`src/rtl/fib_pkg.sv`:
```
// Shared definitions for the Fibonacci partial-sum engine interface.
//   FIB_NTH_W : default width of the index / nth bus
//   FIB_RES_W : default width of the engine result
//   state_t   : sweep master FSM encoding (one-hot, 5 bits)
package fib_pkg;

    localparam int FIB_NTH_W = 8;
    localparam int FIB_RES_W = 20;

    typedef enum logic [4:0] {
        S_IDLE  = 5'b00001,
        S_ISSUE = 5'b00010,
        S_WAIT  = 5'b00100,
        S_PUSH  = 5'b01000,
        S_DONE  = 5'b10000
    } state_t;

endpackage

```
`src/rtl/fib_sweep_master.sv`:
```
// Requesting end of the Fibonacci partial-sum engine. Sweeps nth over
// [first_n..last_n], issues one engine request per index, captures each
// result and streams (index, sum) pairs downstream over valid/ready.
// Ports:
//   clk, reset          clock, synchronous active-high reset
//   go, first_n, last_n sweep request (sampled only while idle)
//   busy, done, err     status: busy outside IDLE, done pulse, sticky error
//   fib_start, fib_nth  request to the engine
//   fib_result,
//   fib_out_en          engine response (result valid level)
//   res_valid, res_ready,
//   res_index, res_data downstream result stream
module fib_sweep_master
    import fib_pkg::*;
#(
    parameter int NTH_W   = FIB_NTH_W,
    parameter int RES_W   = FIB_RES_W,
    parameter int TO_W    = 12,
    parameter int TIMEOUT = 4000
) (
    input  logic             clk,
    input  logic             reset,
    input  logic             go,
    input  logic [NTH_W-1:0] first_n,
    input  logic [NTH_W-1:0] last_n,
    output logic             busy,
    output logic             done,
    output logic             err,
    output logic             fib_start,
    output logic [NTH_W-1:0] fib_nth,
    input  logic [RES_W-1:0] fib_result,
    input  logic             fib_out_en,
    output logic             res_valid,
    input  logic             res_ready,
    output logic [NTH_W-1:0] res_index,
    output logic [RES_W-1:0] res_data
);

    localparam logic [TO_W-1:0]  TO_LAST = TO_W'(TIMEOUT - 1);
    localparam logic [NTH_W-1:0] N_ONE   = {{(NTH_W-1){1'b0}}, 1'b1};
    localparam logic [TO_W-1:0]  T_ONE   = {{(TO_W-1){1'b0}}, 1'b1};

    state_t           state;
    logic [NTH_W-1:0] cur_n;
    logic [NTH_W-1:0] last_q;
    logic [TO_W-1:0]  timer;

    always_ff @(posedge clk) begin
        if (reset) begin
            state     <= S_IDLE;
            cur_n     <= '0;
            last_q    <= '0;
            timer     <= '0;
            busy      <= 1'b0;
            done      <= 1'b0;
            err       <= 1'b0;
            fib_start <= 1'b0;
            fib_nth   <= '0;
            res_valid <= 1'b0;
            res_index <= '0;
            res_data  <= '0;
        end else begin
            // Pulse outputs default low; each state raises them for one cycle.
            done      <= 1'b0;
            fib_start <= 1'b0;
            case (state)
                S_IDLE: begin
                    fib_nth <= '0;
                    if (go) begin
                        if (first_n != '0 && first_n <= last_n) begin
                            cur_n     <= first_n;
                            last_q    <= last_n;
                            err       <= 1'b0;
                            busy      <= 1'b1;
                            // Start is registered on entry so it is high
                            // exactly for the single ISSUE cycle.
                            fib_start <= 1'b1;
                            fib_nth   <= first_n;
                            state     <= S_ISSUE;
                        end else begin
                            err <= 1'b1;
                        end
                    end
                end
                S_ISSUE: begin
                    timer <= '0;
                    state <= S_WAIT;
                end
                S_WAIT: begin
                    // out_en is still high from the previous request during
                    // ISSUE; the engine drops it before WAIT, so no stale capture.
                    if (fib_out_en) begin
                        res_data  <= fib_result;
                        res_index <= cur_n;
                        res_valid <= 1'b1;
                        state     <= S_PUSH;
                    end else if (timer == TO_LAST) begin
                        err     <= 1'b1;
                        busy    <= 1'b0;
                        fib_nth <= '0;
                        state   <= S_IDLE;
                    end else begin
                        timer <= timer + T_ONE;
                    end
                end
                S_PUSH: begin
                    if (res_ready) begin
                        res_valid <= 1'b0;
                        // Compare before incrementing so last_n = max never wraps.
                        if (cur_n == last_q) begin
                            done  <= 1'b1;
                            state <= S_DONE;
                        end else begin
                            cur_n     <= cur_n + N_ONE;
                            fib_nth   <= cur_n + N_ONE;
                            fib_start <= 1'b1;
                            state     <= S_ISSUE;
                        end
                    end
                end
                S_DONE: begin
                    busy    <= 1'b0;
                    fib_nth <= '0;
                    state   <= S_IDLE;
                end
                default: begin
                    busy    <= 1'b0;
                    fib_nth <= '0;
                    state   <= S_IDLE;
                end
            endcase
        end
    end

endmodule

```
`config.mk`:
```
export PLATFORM = asap7
export DESIGN_NAME = fib_sweep_master
export DESIGN_NICKNAME = d
export VERILOG_FILES = /design/src/rtl/fib_pkg.sv /design/src/rtl/fib_sweep_master.sv
export SDC_FILE = /design/constraint.sdc
export NUM_CORES = 1
export LEC_CHECK = 0
export ABC_AREA = 1
export ABC_CLOCK_PERIOD_IN_PS = 427
export BUFFER_PORTS_ARGS = -buffer_cell BUFx2_ASAP7_75t_R
export CORE_ASPECT_RATIO = 1.2
export CORE_MARGIN = 2
export CORE_UTILIZATION = 52
export CORNER = BC
export CTS_CLUSTER_DIAMETER = 15
export DETAILED_ROUTE_END_ITERATION = 8
export PLACE_DENSITY = 0.75
export SLEW_MARGIN = 20
export SYNTH_ARGS = -nofsm -noshare
export SYNTH_HDL_FRONTEND = slang
export SYNTH_SLANG_ARGS = --single-unit
```
`constraint.sdc`:
```
# times in ps, capacitances in fF
create_clock -name clk -period 427 [get_ports clk]
set_input_delay 64.05 -clock clk [delete_from_list [all_inputs] [get_ports clk]]
set_output_delay 64.05 -clock clk [all_outputs]
set_load 3 [all_outputs]
```
==> Implementation_results.wiki <==
{| class="wikitable"
! Metric !! Value
|-
| Worst path slowest cell || AND4x1
|-
| Top Family by Delay on Critical Path || simple AND/OR/NAND/NOR gates
|-
| Register-to-Register Setup Slack || 119 ps
|-
| Detail Route M3 WL || 594 um
|-
| Vias || 4383
|-
| Portion of the post-synthesis area used by sequential elements || 0.337
|-
| Largest net degree at the start of global routing || 35
|-
| Number of instances in the synthesized netlist || 525
|-
| Required time at the endpoint of the critical path || 461 ps
|-
| Worst Max-Slew Pin Slew || 143 ps
|-
| Global router's overall resource usage || 0.0661
|-
| Vias per cell || 6.42
|-
| Leakage dissipation || 44.9 nW
|-
| Flip-flop and latch count after synthesis || 74
|-
| Post-route standard cell area excluding fillers || 72.6 um2
|-
| Input/output buffers || 81
|-
| Max-Slew Margin vs Limit || 0.554
|-
| Critical R2R Capture || fib_nth[6]
|-
| Clock latency of the later-clocked register in the worst-skew pair || 47 ps
|-
| Top area cells in the synthesized netlist || DFFHQNx1 (34%), OA21x2 (10%), AOI21x1 (8.7%)
|-
| Hold crit path type || input pin to register
|-
| Total nets after synthesis || 566
|-
| CTS Root Cell || BUFx4
|-
| Area overhead of the layout relative to synthesis || 13.4%
|-
| Hold Vio Cnt, Final || 0
|-
| Worst setup path class || register to register
|-
| Core Area || 119 um2
|-
| Share of synthesized cell area in full adder, half adder and majority cells || 0
|-
| Library cell with the largest summed area after synthesis || DFFHQNx1
|-
| Critical path arrival || 342 ps
|-
| Setup repair after global routing missed its margin || no
|-
| Clock-pin slew on the worst setup and hold paths || 17 ps
|-
| Power density over cell area || 12300 nW/um2
|-
| Critical-path cell list || AND2x2 -> AND4x1 -> NAND2x1 -> BUFx3 -> INVx1 -> BUFx3 -> NOR2x1 -> NAND3x1 -> NAND2x1 -> AOI21x1
|-
| Number of warnings reported in the yosys synthesis log || 1
|-
| Post-detailed-route wirelength per cell || 1.80 um
|-
| WL M4 || 93 um
|-
| Antenna fix cells || 0
|-
| Worst hold slack across all endpoints || 31.0 ps
|-
| Number of primary I/O pins || 82
|-
| Worst setup EP type || register
|-
| Fraction of post-synthesis cell area in the top cell type by area || 0.337
|-
| Cell with the most instances after synthesis || INVx1
|-
| Antenna viol nets, final || 0
|-
| First-pass GRT wire length || 1980 um
|-
| F_max || 3250 MHz
|-
| Layout cell share with drive strength beyond 1 || 0.333
|-
| Max-capacitance violation count || 0
|-
| Launching point of the worst reg2reg path || state[1]
|-
| Final slew viol count || 0
|-
| Clock skew after layout || 3.27 ps
|-
| Largest voltage drop on the vdd net || 3900 uV
|-
| M2 Wirelength || 502 um
|-
| Post-DP HPWL || 980 um
|-
| Post-Route WL || 1230 um
|-
| Vias in the first global route || 4086
|-
| Placed Instance Area || 70.3 um2
|-
| Share of synthesized flip-flops with an asynchronous set or reset || 0
|-
| 1st-iter DRT viols || 53
|-
| Synthesized area per cell || 0.122 um2
|-
| Die height || 16.2 um
|-
| Routability Congestion || 0.582
|-
| Number of instances resized during post-cts repair || 0
|-
| Overall die area || 228 um2
|-
| Maximum number of buffers from clock root to sink || 2
|-
| Number of placement rows || 44
|-
| Number of buffers inserted to repair setup after CTS || 0
|-
| Destination of the critical timing path || fib_nth[6]
|-
| Biggest cell delay along the critical path || 48 ps
|-
| Core utilization of the finished layout || 0.608
|-
| Sum of negative setup slack || 0 ps
|-
| TritonCTS buffer count || 9
|-
| H-tree depth || 3
|-
| Period Utilization, post-route || 0.721
|-
| DRC violation count after routing || 0
|-
| Combined buffer and inverter count along the critical path || 3
|-
| Clock tree from TritonCTS || done
|-
| Post-synthesis instance area || 64.0 um2
|-
| Fraction of the mapped netlist area in compound gates || 0.267
|-
| Timing startpoint of the critical path || state[1]
|-
| Xor/xnor cell area share of the yosys netlist || 0.0558
|-
| WP depth || 10
|-
| Final critical-path required period || 308 ps
|-
| Clock sink count || 74
|-
| Number of setup violations in the final report || 0
|-
| Initial Util || 0.536
|-
| X dimension of the die || 14.1 um
|-
| Tot Pwr || 0.000890 W
|-
| Cts-stage hold buffer count || 0
|-
| Largest family of logic cells by synthesized area || compound AO/OA/AOI/OAI gates
|-
| Cell depth of the worst flop-to-flop path || 10
|-
| Count of unique library cells instantiated by Yosys || 32
|-
| Simple-gate area share of the yosys netlist || 0.237
|-
| Remaining global-route overflow || 0
|-
| Crit path launch type || register
|-
| Cells on Worst Hold Path || 2
|-
| Most numerous cell types in the synthesized netlist || INVx1 (91), DFFHQNx1 (74), OA21x2 (65), NAND2x1 (50), AOI21x1 (48)
|-
| Number of search-and-repair iterations in the first detailed-routing pass || 2
|-
| Layout net count || 632
|-
| Outcome || finished clean
|-
| CP Max Fanout || 31
|-
| Synth Flop Type || DFFHQNx1
|}
routing by layer:
layer / track usage / part of all wire / vias to the layer above
M7: 0 / 0 / -
M6: 0 / 0 / 0
M5: 0.0236 / 0.031 / 2
M4: 0.0161 / 0.076 / 34
M3: 0.133 / 0.48 / 188
M2: 0.147 / 0.41 / 2348
M1: - / - / 1811
report_power, final:
| group | total (W) | switching [W] | internal [W] |
|---|---|---|---|
| registers | 0.000339 | 0.0000255 | 0.000314 |
| logic | 0.000325 | 0.000207 | 0.000118 |
| clock network | 0.000225 | 0.0000920 | 0.000133 |
area by class of cell:
class,instances,area (um2)
Timing Repair Buffer,84,6.17
Sequential cell,74,21.6
Clock inverter,2,0.146
Clock buffer,13,2.10
Fill cell,645,46.8
Inverter,94,4.17
Multi-Input combinational cell,328,35.8
Tap cell,88,2.57
state kept, by name (all words and copies together) (netlist names):
| name | count |
|---|---|
| last_q | 8 |
| cur_n | 8 |
| res_data | 20 |
| fib_nth | 8 |
| done | 1 |
| res_index | 8 |
| timer | 12 |
| busy | 1 |
| state | 5 |
| err | 1 |
| fib_start | 1 |
| res_valid | 1 |
cell families after synthesis:
family / count (synthesis)
compound gates: 157
xor+xnor: 22
buf+inv: 123
flops: 74
simple gates: 149
layout by cell type (no fill, tap or decap), types with 3 or more instances in the layout:
cell type | netlist | final
NOR2x1 | 32 | 32
AND4x1 | 6 | 6
AND3x1 | 21 | 21
NAND2x1 | 50 | 50
AND2x2 | 6 | 6
XOR2x2 | 6 | 6
BUFx4 | 0 | 9
OA21x2 | 65 | 65
NAND3x1 | 22 | 22
AOI21x1 | 48 | 48
OAI21x1 | 26 | 26
XNOR2x2 | 13 | 13
BUFx3 | 8 | 3
BUFx2 | 18 | 82
DFFHQNx1 | 74 | 74
INVx3 | 1 | 3
AO21x1 | 15 | 15
INVx1 | 91 | 91
worst min-delay path by stage:
stage / slack (ps) / endpoint / from
floorplan: 35 / timer[3] / timer[3]
global placement: 36 / busy / busy
detailed placement: 36 / timer[3] / timer[3]
CTS: 29 / done / res_ready
global route: 29 / done / res_ready
finish: 31 / done / res_ready
through the flow:
step	std cells	setup slack, ps
6_report	683	119
5_1_grt	683	102
3_5_place_dp	668	124
3_3_place_gp	668	127
2_1_floorplan	525	185
4_1_cts	683	124
No activity file was read; power rests on OpenSTA's default activity.
